`src/rtl/disp_share_arb_amisha_pkg.sv`:
```
// Shared definitions for the display-share arbiter: FSM state encodings,
// default idle display values and a small helper for the "other owner" lookup.
package disp_share_arb_amisha_pkg;

  typedef enum logic [1:0] {
    ST_IDLE = 2'd0,
    ST_GNT0 = 2'd1,
    ST_GNT1 = 2'd2
  } arb_state_e;

  localparam logic [15:0] IDLE_HEX_DEF = 16'h0000;
  localparam logic [3:0]  IDLE_DP_DEF  = 4'b1111;   // dp is active-low: all off

  // Grant state of the client that does not currently own the display.
  function automatic arb_state_e other_gnt(input arb_state_e s);
    return (s == ST_GNT0) ? ST_GNT1 : ST_GNT0;
  endfunction

endpackage

```
`src/rtl/disp_share_arb_amisha_if.sv`:
```
// Bundle of client request/data lines and display-mux outputs for the
// display-share arbiter.
//   master : client side (drives req/data/dp, observes grants and display)
//   slave  : arbiter side
interface disp_share_arb_amisha_if;
  logic        req0_amisha;
  logic [15:0] data0_amisha;
  logic [3:0]  dp0_amisha;
  logic        req1_amisha;
  logic [15:0] data1_amisha;
  logic [3:0]  dp1_amisha;
  logic        gnt0_amisha;
  logic        gnt1_amisha;
  logic [3:0]  hex3_amisha;
  logic [3:0]  hex2_amisha;
  logic [3:0]  hex1_amisha;
  logic [3:0]  hex0_amisha;
  logic [3:0]  dp_out_amisha;
  logic        switch_amisha;

  modport master (
    output req0_amisha, data0_amisha, dp0_amisha,
    output req1_amisha, data1_amisha, dp1_amisha,
    input  gnt0_amisha, gnt1_amisha,
    input  hex3_amisha, hex2_amisha, hex1_amisha, hex0_amisha,
    input  dp_out_amisha, switch_amisha
  );

  modport slave (
    input  req0_amisha, data0_amisha, dp0_amisha,
    input  req1_amisha, data1_amisha, dp1_amisha,
    output gnt0_amisha, gnt1_amisha,
    output hex3_amisha, hex2_amisha, hex1_amisha, hex0_amisha,
    output dp_out_amisha, switch_amisha
  );
endinterface

```
`src/rtl/disp_share_arb_amisha_hold_timer.sv`:
```
// Dwell timer for the display arbiter: saturating up-counter with
// synchronous clear, count enable and a flag at HOLD_CYCLES-1.
// Ports:
//   clk_amisha, reset_amisha : clock, async active-high reset
//   clr_amisha               : restart the dwell (priority over enable)
//   en_amisha                : count this cycle
//   at_max_amisha            : counter has reached HOLD_CYCLES-1
module disp_hold_timer #(
  parameter int HOLD_CYCLES = 50_000_000
) (
  input  logic clk_amisha,
  input  logic reset_amisha,
  input  logic clr_amisha,
  input  logic en_amisha,
  output logic at_max_amisha
);

  localparam int CW = $clog2(HOLD_CYCLES);
  localparam logic [CW-1:0] CNT_MAX = CW'(HOLD_CYCLES - 1);

  logic [CW-1:0] hold_cnt;

  assign at_max_amisha = (hold_cnt == CNT_MAX);

  // Saturates instead of wrapping so an uncontested owner sits at the
  // terminal value and a late contender is served on the next edge.
  always_ff @(posedge clk_amisha or posedge reset_amisha) begin
    if (reset_amisha)
      hold_cnt <= '0;
    else if (clr_amisha)
      hold_cnt <= '0;
    else if (en_amisha && !at_max_amisha)
      hold_cnt <= hold_cnt + 1'b1;
  end

endmodule

```
`src/rtl/disp_share_arb_amisha.sv`:
```
// Display-share arbiter: two clients compete for the 4-digit hex display.
// Round-robin tie-break, minimum dwell before a contested grant moves,
// immediate release when the owner drops its request.
// Ports:
//   clk_amisha, reset_amisha : clock, async active-high reset
//   bus (slave)              : client req/data/dp in; gnt, hex3..0, dp_out,
//                              switch pulse out (all registered)
//
//   state   | meaning
//   --------+-----------------------------------------------
//   IDLE    | nobody owns the display, idle pattern shown
//   GNT0    | client 0 owns the display
//   GNT1    | client 1 owns the display
module disp_share_arb_amisha
  import disp_share_arb_amisha_pkg::*;
#(
  parameter int          HOLD_CYCLES = 50_000_000,
  parameter logic [15:0] IDLE_HEX    = IDLE_HEX_DEF,
  parameter logic [3:0]  IDLE_DP     = IDLE_DP_DEF
) (
  input  logic                 clk_amisha,
  input  logic                 reset_amisha,
  disp_share_arb_amisha_if.slave bus
);

  arb_state_e  state_q, state_d;
  logic        rr_last_q;
  logic [15:0] disp_q, disp_d;
  logic [3:0]  dp_q, dp_d;
  logic        switch_q;
  logic        hold_at_max;
  logic        entering_gnt;

  assign entering_gnt = (state_d != state_q) && (state_d != ST_IDLE);

  disp_hold_timer #(.HOLD_CYCLES(HOLD_CYCLES)) u_hold_timer (
    .clk_amisha    (clk_amisha),
    .reset_amisha  (reset_amisha),
    .clr_amisha    (entering_gnt),
    .en_amisha     (state_q != ST_IDLE),
    .at_max_amisha (hold_at_max)
  );

  always_comb begin
    state_d = state_q;
    disp_d  = IDLE_HEX;
    dp_d    = IDLE_DP;

    case (state_q)
      ST_IDLE: begin
        // rr_last==1 means client 1 was served last, so client 0 wins a tie.
        if (bus.req0_amisha && bus.req1_amisha)
          state_d = rr_last_q ? ST_GNT0 : ST_GNT1;
        else if (bus.req0_amisha)
          state_d = ST_GNT0;
        else if (bus.req1_amisha)
          state_d = ST_GNT1;
      end
      ST_GNT0: begin
        if (!bus.req0_amisha)
          state_d = bus.req1_amisha ? ST_GNT1 : ST_IDLE;
        else if (bus.req1_amisha && hold_at_max)
          state_d = other_gnt(state_q);
      end
      ST_GNT1: begin
        if (!bus.req1_amisha)
          state_d = bus.req0_amisha ? ST_GNT0 : ST_IDLE;
        else if (bus.req0_amisha && hold_at_max)
          state_d = other_gnt(state_q);
      end
      default: state_d = ST_IDLE;
    endcase

    // Display follows the next owner so grant and digits change together.
    case (state_d)
      ST_GNT0: begin
        disp_d = bus.data0_amisha;
        dp_d   = bus.dp0_amisha;
      end
      ST_GNT1: begin
        disp_d = bus.data1_amisha;
        dp_d   = bus.dp1_amisha;
      end
      default: ;
    endcase
  end

  always_ff @(posedge clk_amisha or posedge reset_amisha) begin
    if (reset_amisha) begin
      state_q   <= ST_IDLE;
      rr_last_q <= 1'b1;
      disp_q    <= IDLE_HEX;
      dp_q      <= IDLE_DP;
      switch_q  <= 1'b0;
    end else begin
      state_q  <= state_d;
      disp_q   <= disp_d;
      dp_q     <= dp_d;
      switch_q <= (state_d != state_q);
      if (entering_gnt)
        rr_last_q <= (state_d == ST_GNT1);
    end
  end

  assign bus.gnt0_amisha   = (state_q == ST_GNT0);
  assign bus.gnt1_amisha   = (state_q == ST_GNT1);
  assign bus.hex3_amisha   = disp_q[15:12];
  assign bus.hex2_amisha   = disp_q[11:8];
  assign bus.hex1_amisha   = disp_q[7:4];
  assign bus.hex0_amisha   = disp_q[3:0];
  assign bus.dp_out_amisha = dp_q;
  assign bus.switch_amisha = switch_q;

endmodule

```
`src/flat_wrapper.sv`:
```
// flat-port wrapper written by rule: the top's interface ports become plain ports
module disp_share_arb_amisha_flat import disp_share_arb_amisha_pkg::*;
#(
  parameter int          HOLD_CYCLES = 50_000_000,
  parameter logic [15:0] IDLE_HEX    = IDLE_HEX_DEF,
  parameter logic [3:0]  IDLE_DP     = IDLE_DP_DEF
)
  (clk_amisha, reset_amisha, bus_req0_amisha, bus_data0_amisha, bus_dp0_amisha, bus_req1_amisha, bus_data1_amisha, bus_dp1_amisha, bus_gnt0_amisha, bus_gnt1_amisha, bus_hex3_amisha, bus_hex2_amisha, bus_hex1_amisha, bus_hex0_amisha, bus_dp_out_amisha, bus_switch_amisha);
  disp_share_arb_amisha_if bus_i ();
  input  logic clk_amisha;
  input  logic reset_amisha;
  input wire logic [$bits(bus_i.req0_amisha)-1:0] bus_req0_amisha;
  input wire logic [$bits(bus_i.data0_amisha)-1:0] bus_data0_amisha;
  input wire logic [$bits(bus_i.dp0_amisha)-1:0] bus_dp0_amisha;
  input wire logic [$bits(bus_i.req1_amisha)-1:0] bus_req1_amisha;
  input wire logic [$bits(bus_i.data1_amisha)-1:0] bus_data1_amisha;
  input wire logic [$bits(bus_i.dp1_amisha)-1:0] bus_dp1_amisha;
  output wire logic [$bits(bus_i.gnt0_amisha)-1:0] bus_gnt0_amisha;
  output wire logic [$bits(bus_i.gnt1_amisha)-1:0] bus_gnt1_amisha;
  output wire logic [$bits(bus_i.hex3_amisha)-1:0] bus_hex3_amisha;
  output wire logic [$bits(bus_i.hex2_amisha)-1:0] bus_hex2_amisha;
  output wire logic [$bits(bus_i.hex1_amisha)-1:0] bus_hex1_amisha;
  output wire logic [$bits(bus_i.hex0_amisha)-1:0] bus_hex0_amisha;
  output wire logic [$bits(bus_i.dp_out_amisha)-1:0] bus_dp_out_amisha;
  output wire logic [$bits(bus_i.switch_amisha)-1:0] bus_switch_amisha;
  assign bus_i.req0_amisha = bus_req0_amisha;
  assign bus_i.data0_amisha = bus_data0_amisha;
  assign bus_i.dp0_amisha = bus_dp0_amisha;
  assign bus_i.req1_amisha = bus_req1_amisha;
  assign bus_i.data1_amisha = bus_data1_amisha;
  assign bus_i.dp1_amisha = bus_dp1_amisha;
  assign bus_gnt0_amisha = bus_i.gnt0_amisha;
  assign bus_gnt1_amisha = bus_i.gnt1_amisha;
  assign bus_hex3_amisha = bus_i.hex3_amisha;
  assign bus_hex2_amisha = bus_i.hex2_amisha;
  assign bus_hex1_amisha = bus_i.hex1_amisha;
  assign bus_hex0_amisha = bus_i.hex0_amisha;
  assign bus_dp_out_amisha = bus_i.dp_out_amisha;
  assign bus_switch_amisha = bus_i.switch_amisha;
  disp_share_arb_amisha #(.HOLD_CYCLES(HOLD_CYCLES), .IDLE_HEX(IDLE_HEX), .IDLE_DP(IDLE_DP)) u_core (.clk_amisha(clk_amisha), .reset_amisha(reset_amisha), .bus(bus_i));
endmodule
```
`config.mk`:
```
export PLATFORM = ihp-sg13g2
export DESIGN_NAME = disp_share_arb_amisha_flat
export DESIGN_NICKNAME = d
export VERILOG_FILES = /design/src/rtl/disp_share_arb_amisha_pkg.sv /design/src/rtl/disp_share_arb_amisha_if.sv /design/src/rtl/disp_share_arb_amisha_hold_timer.sv /design/src/rtl/disp_share_arb_amisha.sv /design/src/flat_wrapper.sv
export SDC_FILE = /design/constraint.sdc
export NUM_CORES = 1
export LEC_CHECK = 0
export BUFFER_PORTS_ARGS = -buffer_cell sg13g2_buf_2
export CORE_MARGIN = 20
export CORE_UTILIZATION = 27
export CTS_CLUSTER_SIZE = 8
export DETAILED_ROUTE_END_ITERATION = 8
export MAX_ROUTING_LAYER = Metal4
export PLACE_DENSITY = 0.46
export SYNTH_ARGS = -nofsm -noshare
export SYNTH_HDL_FRONTEND = slang
export SYNTH_HIERARCHICAL = 1
export SYNTH_SLANG_ARGS = --single-unit
```
`constraint.sdc`:
```
create_clock -name clk_amisha -period 2.2 [get_ports clk_amisha]
set_input_delay 0.44 -clock clk_amisha [delete_from_list [all_inputs] [get_ports clk_amisha]]
set_output_delay 0.44 -clock clk_amisha [all_outputs]
set_load 0.02 [all_outputs]
```
==> results of run 1 <==
kinds of logic (layout without fill, tap and decap cells):
logic type / Yosys count / after routing / synth area share
XOR/XNOR: 5 / 5 / 0.0146
AND/OR/NAND/NOR: 129 / 129 / 0.264
flip-flops: 50 / 50 / 0.491
buffers and inverters: 51 / 148 / 0.0804
multiplexers: 13 / 13 / 0.0473
AO/OA/AOI/OAI: 51 / 51 / 0.103
power by group through the flow:
stage               logic (uW)  clock network [uW]  registers [uW]
detailed placement         328                   0            1380
finish                     323                 378            1370
global placement           326                   0            1380
floorplan                  177                   0            1400
CTS                        328                 400            1370
global route               362                 433            1370
worst max-delay path, delay by kind of cell, from the launching register on:
kind,cells,cell delay [ps]
compound gates,2,360
simple gates,5,810
buf+inv,3,400
flops,1,240
mux,1,110
stage by stage:
| stage | worst slack (ps) | instances | power, uW | utilization | hold slack (ps) |
|---|---|---|---|---|---|
| detailed placement | 125 | 380 | 1710 | 0.313 | 321 |
| finish | 197 | 396 | 2070 | 0.323 | 333 |
| global route | 13.3 | 396 | 2160 | 0.323 | 324 |
| global placement | 216 | 380 | 1710 | 0.313 | 321 |
| floorplan | 231 | 299 | 1580 | - | 299 |
| CTS | 108 | 395 | 2090 | 0.322 | 337 |
final timing paths:
path,from,to,depth (start not counted)
setup / recovery,u_core/u_hold_timer/hold_cnt[14]$_DFFE_PP0P_,u_core/u_hold_timer/hold_cnt[21]$_DFFE_PP0P_,11
hold / removal,u_core/u_hold_timer/hold_cnt[15]$_DFFE_PP0P_,u_core/u_hold_timer/hold_cnt[15]$_DFFE_PP0P_,2
setup reg to reg,u_core/u_hold_timer/hold_cnt[14]$_DFFE_PP0P_,u_core/u_hold_timer/hold_cnt[21]$_DFFE_PP0P_,11
hold reg to reg,u_core/u_hold_timer/hold_cnt[15]$_DFFE_PP0P_,u_core/u_hold_timer/hold_cnt[15]$_DFFE_PP0P_,2
max in group asynchronous,reset_amisha,u_core/u_hold_timer/hold_cnt[2]$_DFFE_PP0P_,4
min in group asynchronous,reset_amisha,u_core/u_hold_timer/hold_cnt[12]$_DFFE_PP0P_,2
layer usage:
layer	track usage	wire length, um
Metal2	0.112	5800
Metal3	0.0711	4220
Metal4	0	36
Metal5	-	0
placed cells by master, fill, tap and decap left out, drive strengths merged, types with 3 or more instances in the layout:
cell type / n
dfrbpq: 50
or3: 3
nor3: 4
or2: 3
nor2: 27
mux2: 13
nor4: 8
inv: 41
buf: 107
a21oi: 13
xor2: 4
and4: 8
and2: 8
nand2: 10
nor2b: 15
nand3: 24
a22oi: 4
a221oi: 6
o21ai: 27
nand3b: 3
nand4: 6
and3: 6
state kept, by name, summed over array words and instances, names as in the netlist:
| signal | flops |
|---|---|
| u_core/u_hold_timer/hold_cnt | 26 |
| u_core/disp_q | 16 |
| u_core/bus.dp_out_amisha | 4 |
| u_core/state_q | 2 |
| u_core/bus.switch_amisha | 1 |
| u_core/rr_last_q | 1 |
layout make-up:
class | instances | area, sq um
Clock buffer | 9 | 131
Clock inverter | 6 | 32.7
Fill cell | 1226 | 12100
Inverter | 35 | 191
Multi-Input combinational cell | 198 | 2150
Sequential cell | 50 | 2450
Timing Repair Buffer | 98 | 838
repair_timing:
action / 4_1_cts / 5_1_grt
gates resized for setup: 0 / 2
hold buffers: 0 / 0
setup buffers: 0 / 1
endpoints found under the setup margin: 0 / 25
==> flow_summary.toml, run 1 <==
[status]
status = "complete, no violations"

[sta]
setup_violations = 0
timing.setup.tns_ps = 0
hold_viol_final = 0
timing.fmax_mhz = 499
skew_ps = 5.47
worst_pin_slew_ps = 314
drv_fanout = 0
slew_headroom = 0.875
period_share = 0.911
drv_slew = 0
rsz0062_at_grt = "no"
final.min_clock_period_ps = 2000

[pwr]
switching_share = 0.214
p_switching_uw = 443
power.density_nw_per_um2 = 357
p_leak_uw = 0.771
power_frac_seq = 0.661
p_comb_frac = 0.156
p_int_uw = 1620
clockPowerShare = 0.183
ir_worst_vdd_mv = 4.15

[route]
drtPass1Iterations = 4
totalWireLength_mm = 10.1
vias = 2263
wl_per_cell_um = 25.4
viasPerCell = 5.71
ant_nets = 0
drt_iter0_drc = 67
drc = 0

[placement]
gp_congestion = 0.648
dp_hpwl_mm = 7.86
place_area_sq_um = 5600
port-buffer-count = 66

[grt]
first_global_vias = 2427
grt_max_degree = 9
grt.total_usage = 0.0621
gr-total-overflow = 0
grt_pass1_wl_mm = 15.7
antenna_found_initial = 0

[clocking]
cts_tree = "done"
h-tree-depth = 3
clockBufferDepth = 2
cts_root_buf = "buf_4"
clk_latency_ps = 240
cts_buffers = 9
clock_sinks = 50
path_clk_slew_ps = 50

[layout]
drive_above_1_share = 0.232
area_growth_pct = 16.1
fin_area_sq_um = 5790
diodes = 0
finalNetCount = 436

[synthesis]
synth_ff_type = "dfrbpq_1"
synth_top_cell_area_share = 0.491
avgSynthCellArea_sq_um = 16.7
syn_area_sq_um = 4990
yosys-top-cells-count = "50 x dfrbpq_1, 35 x inv_1, 27 x o21ai_1, 26 x nor2_1, 24 x nand3_1"
synth.distinct_cells = 34
yosys_warnings = 5
yosysSeqAreaShare = 0.491
syn_inst = 299
yosysMostFrequentCell = "dfrbpq_1"
synth_top_area_cell = "dfrbpq_1"
synth_area_leaders = "dfrbpq_1 49%, o21ai_1 4.9%, mux2_1 4.7%"
synth_nets = 343
ys_ff_latch = 50

[floorplan]
core-area_sq_um = 17900
dieArea_sq_um = 30900
row_count = 35
initial_core_util = 0.278
ios = 67
fp.dieW_um = 176
taps = 0
fp.dieH_um = 176

[setup_path]
slowest_delay_ps = 240
crit_arrival_ps = 2130
path_cells = "and4_2, and4_1, and2_1, inv_1, a221oi_1, nand2_2, a221oi_1, buf_1, buf_1, nor2_1, mux2_1"
path_max_fanout = 8
critPathSlowestCell = "dfrbpq_1"
endpoint_kind = "register"
start_kind = "register"
crit_required_ps = 2330
critPathKind = "reg -> reg"
r2r_slack_ps = 200

[min_path]
hp-class = "reg -> reg"

[job]
cap_violations = 0
(Power assumes the default switching activity.)
==> run 2: changes to the inputs <==
CTS_BUF_LIST = sg13g2_buf_4   (was default)
PLACE_DENSITY = 0.53   (was 0.46)
==> run 2 against run 1 <==
Register-to-register slack barely moved. Routed wire length fell by 2.6%. Clock-buffer cell count unchanged. Power down 0.58%. Critical endpoint is now u_core/u_hold_timer/hold_cnt[19]$_DFFE_PP0P_. Largest power group unchanged. Highest routed layer unchanged.
==> flow_summary.toml, run 2 (synthesis gave the netlist of run 1 again) <==
[route]
drc = 0
drtPass1Iterations = 4
vias = 2364
drt_iter0_drc = 84
totalWireLength_mm = 9.80
viasPerCell = 6.00
ant_nets = 0
wl_per_cell_um = 24.9

[sta]
period_share = 0.910
skew_ps = 8.68
final.min_clock_period_ps = 2000
timing.fmax_mhz = 500
rsz0062_at_grt = "no"
timing.setup.tns_ps = 0
setup_violations = 0
worst_pin_slew_ps = 241
drv_slew = 0
hold_viol_final = 0
slew_headroom = 0.904
drv_fanout = 0

[pwr]
clockPowerShare = 0.177
p_switching_uw = 430
power_frac_seq = 0.665
power.density_nw_per_um2 = 356
p_leak_uw = 0.778
switching_share = 0.209
ir_worst_vdd_mv = 2.35
p_int_uw = 1620
p_comb_frac = 0.158

[floorplan]
row_count = 35
ios = 67
fp.dieH_um = 176
core-area_sq_um = 17900
dieArea_sq_um = 30900
fp.dieW_um = 176
taps = 0
initial_core_util = 0.278

[placement]
gp_congestion = 0.663
dp_hpwl_mm = 7.79
port-buffer-count = 66

[grt]
gr-total-overflow = 0
grt.total_usage = 0.0609
grt_pass1_wl_mm = 15.8
first_global_vias = 2507
antenna_found_initial = 0
grt_max_degree = 9

[setup_path]
start_kind = "register"
path_max_fanout = 8
endpoint_kind = "register"
r2r_slack_ps = 200
critPathKind = "reg -> reg"
crit_required_ps = 2320
crit_arrival_ps = 2120

[layout]
layout_commonest_cell = "buf_2"
fillers = 1197
area_growth_pct = 15.7
final_cell_mix = "68 x buf_2, 50 x dfrbpq_1, 41 x inv_1"
utilization = 0.322
largest_reg_flops = 26
drive_above_1_share = 0.234
finalNetCount = 434
largest-register = "u_core/u_hold_timer/hold_cnt"
diodes = 0

[clocking]
clockBufferDepth = 2
cts_root_buf = "buf_4"
h-tree-depth = 3
clk_latency_ps = 240
cts_buffers = 9
cts_tree = "done"
path_clk_slew_ps = 50
clock_sinks = 50

[job]
cap_violations = 0

[status]
status = "complete, no violations"

[min_path]
hp-class = "in -> reg"
-- run 2: changes by cell type in the layout (fill, tap and decap cells not counted) --
cell    delta
nor4_2     -1
buf_4      +1
and2_1     -1
buf_2      -2
and2_2     +1
buf_1      -1
and4_2     +1
and4_1     -1
nor4_1     +1
-- run 2: power groups by stage --
stage / Clock (uW) / Sequential (uW) / Combinational [uW]
floorplan: 0 / 1400 / 177
global placement: 0 / 1380 / 320
detailed placement: 0 / 1390 / 323
CTS: 381 / 1370 / 324
global route: 414 / 1370 / 360
finish: 364 / 1370 / 324
-- run 2: per-layer routing --
layer | track usage | vias up | routed length, um
Metal4 | 0.000293 | 0 | 188
Metal2 | 0.111 | 1051 | 5460
Metal3 | 0.0690 | 53 | 4140
Metal1 | - | 1260 | -
Metal5 | - | - | 0
-- run 2: cell type report --
cell class	count	area, sq um	share of cell area
inverter	35	191	0.0330
sequential	50	2450	0.425
multi-input combinational	198	2140	0.371
clock inverter	6	32.7	0.00566
clock buffer	9	131	0.0226
timing repair buffer	96	827	0.143
-- run 2: path summary, 6_finish.rpt --
| path | start | endpoint | cells past startpoint |
|---|---|---|---|
| max in group asynchronous | reset_amisha | u_core/u_hold_timer/hold_cnt[16]$_DFFE_PP0P_ | 4 |
| max | u_core/u_hold_timer/hold_cnt[21]$_DFFE_PP0P_ | u_core/u_hold_timer/hold_cnt[19]$_DFFE_PP0P_ | 11 |
| min | bus_dp1_amisha[1] | u_core/bus.dp_out_amisha[1]$_DFF_PP1_ | 2 |
| min reg2reg | u_core/u_hold_timer/hold_cnt[6]$_DFFE_PP0P_ | u_core/u_hold_timer/hold_cnt[5]$_DFFE_PP0P_ | 2 |
| min in group asynchronous | reset_amisha | u_core/state_q[0]$_DFF_PP0_ | 2 |
| max reg2reg | u_core/u_hold_timer/hold_cnt[21]$_DFFE_PP0P_ | u_core/u_hold_timer/hold_cnt[19]$_DFFE_PP0P_ | 11 |
-- run 2: critical path, stage by stage, from the launching register on --
cell and delay [ps]:
dfrbpq_1 230, and4_2 230, and4_1 220, and2_2 180
inv_1 50, a221oi_1 210, nand2_2 130, a221oi_1 160
buf_4 160, buf_1 140, nor2_1 60, mux2_1 120
-- run 2: per-stage QoR --
step | hold slack (ps) | setup WS, ps | instances | area [sq um] | total power (uW)
floorplan | 299 | 231 | 299 | 4990 | 1580
global placement | 323 | 242 | 378 | 5590 | 1700
detailed placement | 329 | 152 | 378 | 5590 | 1710
CTS | 340 | 126 | 393 | 5750 | 2070
global route | 336 | 16.9 | 394 | 5770 | 2150
finish | 352 | 198 | 394 | 5770 | 2050
-- run 2: repair_timing --
action | 4_1_cts | 5_1_grt
setup buffers | 0 | 1
gates resized for setup | 0 | 5
endpoints found under the setup margin | 0 | 18
endpoints found under the hold margin | 0 | 0
hold buffers | 0 | 0
==> run 3: changes to the inputs <==
RECOVER_POWER = 25   (was default)
==> run 3 against run 2 <==
Register-to-register slack about the same. Utilization barely moved. Combinational power is essentially flat. Critical path depth unchanged. Power about the same. Sequential power about the same. Sequential share of layout area about the same. Die area unchanged. Routed wire length fell by 0.14%. First-iteration DRC count increased by 6.0%. Via count barely moved. Final cell count did not move. Critical endpoint unchanged. Largest cell class unchanged. Largest power group unchanged. Highest routed layer unchanged.
==> flow_summary.toml, run 3 (synthesis gave the netlist of run 1 again) <==
[status]
status = "complete, no violations"

[placement]
port-buffer-count = 66
place_area_sq_um = 5590
dp_hpwl_mm = 7.79
gp_congestion = 0.663

[setup_path]
start_kind = "register"
path_max_fanout = 8
critPathSlowestCell = "dfrbpq_1"
r2r-start = "u_core/u_hold_timer/hold_cnt[21]$_DFFE_PP0P_"
rr_endpoint = "u_core/u_hold_timer/hold_cnt[19]$_DFFE_PP0P_"
crit_required_ps = 2320
slowest_delay_ps = 230
critical-path-top-delay-family = "simple AND/OR/NAND/NOR gates"
critPathKind = "reg -> reg"
path_buf_inv = 3
r2r_slack_ps = 200
crit_top_cell = "a221oi_1"
r2r_cells = 11
crit_arrival_ps = 2120
path_cells = "and4_2, and4_1, and2_2, inv_1, a221oi_1, nand2_2, a221oi_1, buf_4, buf_1, nor2_1, mux2_1"
endpoint_kind = "register"

[sta]
timing.fmax_mhz = 499
skew_ps = 8.46
drv_slew = 0
slew_headroom = 0.906
period_share = 0.911
whs_ps = 353
rsz0062_at_grt = "no"
hold_viol_final = 0
worst_pin_slew_ps = 237
drv_fanout = 0
timing.setup.tns_ps = 0
final.min_clock_period_ps = 2000
setup_violations = 0

[layout]
layout_commonest_cell = "buf_2"
area_growth_pct = 15.7
fin_area_sq_um = 5770
drive_above_1_share = 0.231
largest_reg_flops = 26
diodes = 0
finalNetCount = 434
final_cell_mix = "67 x buf_2, 50 x dfrbpq_1, 41 x inv_1"
fillers = 1197
largest-register = "u_core/u_hold_timer/hold_cnt"

[clocking]
cts_root_buf = "buf_4"
clk_latency_ps = 230
cts_tree = "done"
clockBufferDepth = 2
path_clk_slew_ps = 50
h-tree-depth = 3
clock_sinks = 50
cts_buffers = 9

[pwr]
clockPowerShare = 0.177
power_frac_seq = 0.666
switching_share = 0.209
power.density_nw_per_um2 = 356
ir_worst_vdd_mv = 2.35
p_int_uw = 1620
p_leak_uw = 0.778
p_switching_uw = 429
fin_total_pwr_uw = 2050
p_comb_frac = 0.158

[floorplan]
fp.dieH_um = 176
row_count = 35
core-area_sq_um = 17900
dieArea_sq_um = 30900
taps = 0
ios = 67
initial_core_util = 0.278
fp.dieW_um = 176

[route]
viasPerCell = 6.00
dr_wl_metal4_um = 188
dr.max_layer_used = "Metal4"
wl_per_cell_um = 24.8
routed-wl-metal3_mm = 4.17
totalWireLength_mm = 9.78
vias = 2363
drtPass1Iterations = 4
wl_metal2_mm = 5.42
ant_nets = 0
drt_iter0_drc = 89
drc = 0

[grt]
first_global_vias = 2507
grt_max_degree = 9
gr-total-overflow = 0
grt_pass1_wl_mm = 15.8
antenna_found_initial = 0
grt.total_usage = 0.0609

[job]
cap_violations = 0

[min_path]
hp-class = "reg -> reg"
hold_depth = 2
min_to = "u_core/u_hold_timer/hold_cnt[5]$_DFFE_PP0P_"
worstHoldStart = "u_core/u_hold_timer/hold_cnt[6]$_DFFE_PP0P_"
-- run 3: changes by cell type in the layout (fill, tap and decap cells not counted) --
cell	delta
buf_2	-1
buf_1	+1
-- run 3: area by class of cell --
| cell class | count | area (sq um) | area share |
|---|---|---|---|
| clock buffer | 9 | 131 | 0.0226 |
| clock inverter | 6 | 32.7 | 0.00566 |
| inverter | 35 | 191 | 0.0330 |
| multi-input combinational | 198 | 2140 | 0.371 |
| sequential | 50 | 2450 | 0.425 |
| timing repair buffer | 96 | 826 | 0.143 |
-- run 3: routing by layer --
metal / vias up / GRT usage
Metal2: 1062 / 0.111
Metal4: 0 / 0.000293
Metal1: 1260 / -
Metal5: - / -
Metal3: 41 / 0.0690
-- run 3: worst max path at each step --
| stage | from | end | slack, ps | cells after the start |
|---|---|---|---|---|
| final | u_core/u_hold_timer/hold_cnt[21]$_DFFE_PP0P_ | u_core/u_hold_timer/hold_cnt[19]$_DFFE_PP0P_ | 200 | 11 |
| after global routing | u_core/u_hold_timer/hold_cnt[21]$_DFFE_PP0P_ | u_core/u_hold_timer/hold_cnt[19]$_DFFE_PP0P_ | 20 | 11 |
| after detailed placement | u_core/u_hold_timer/hold_cnt[21]$_DFFE_PP0P_ | u_core/u_hold_timer/hold_cnt[22]$_DFFE_PP0P_ | 150 | 11 |
| after global placement | u_core/u_hold_timer/hold_cnt[13]$_DFFE_PP0P_ | u_core/u_hold_timer/hold_cnt[22]$_DFFE_PP0P_ | 240 | 11 |
| after CTS | u_core/u_hold_timer/hold_cnt[21]$_DFFE_PP0P_ | u_core/u_hold_timer/hold_cnt[22]$_DFFE_PP0P_ | 130 | 11 |
| after floorplan | u_core/u_hold_timer/hold_cnt[3]$_DFFE_PP0P_ | u_core/u_hold_timer/hold_cnt[18]$_DFFE_PP0P_ | 230 | 12 |
-- run 3: power by group through the flow --
stage	Sequential (uW)	Combinational, uW	Clock (uW)
after floorplan	1400	177	0
final	1370	324	363
after global placement	1380	320	0
after detailed placement	1390	323	0
after global routing	1370	360	414
after CTS	1370	324	381
-- run 3: worst reg2reg max path: stages (launching register included) --
cell and delay, ps:
dfrbpq_1 230, and4_2 230, and4_1 220, and2_2 180, inv_1 50, a221oi_1 210, nand2_2 130, a221oi_1 170
buf_4 160, buf_1 140, nor2_1 60, mux2_1 120
-- run 3: timing repair --
item / CTS / global route
hold buffers: 0 / 0
setup buffers: 0 / 1
gates resized for setup: 0 / 5
setup endpoints to repair: 0 / 18
-- run 3: per-stage QoR --
step,util,instances,setup WS [ps]
after detailed placement,0.312,378,152
final,0.322,394,197
after CTS,0.321,393,126
after global routing,0.322,394,16.9
after global placement,0.312,378,242
after floorplan,-,299,231
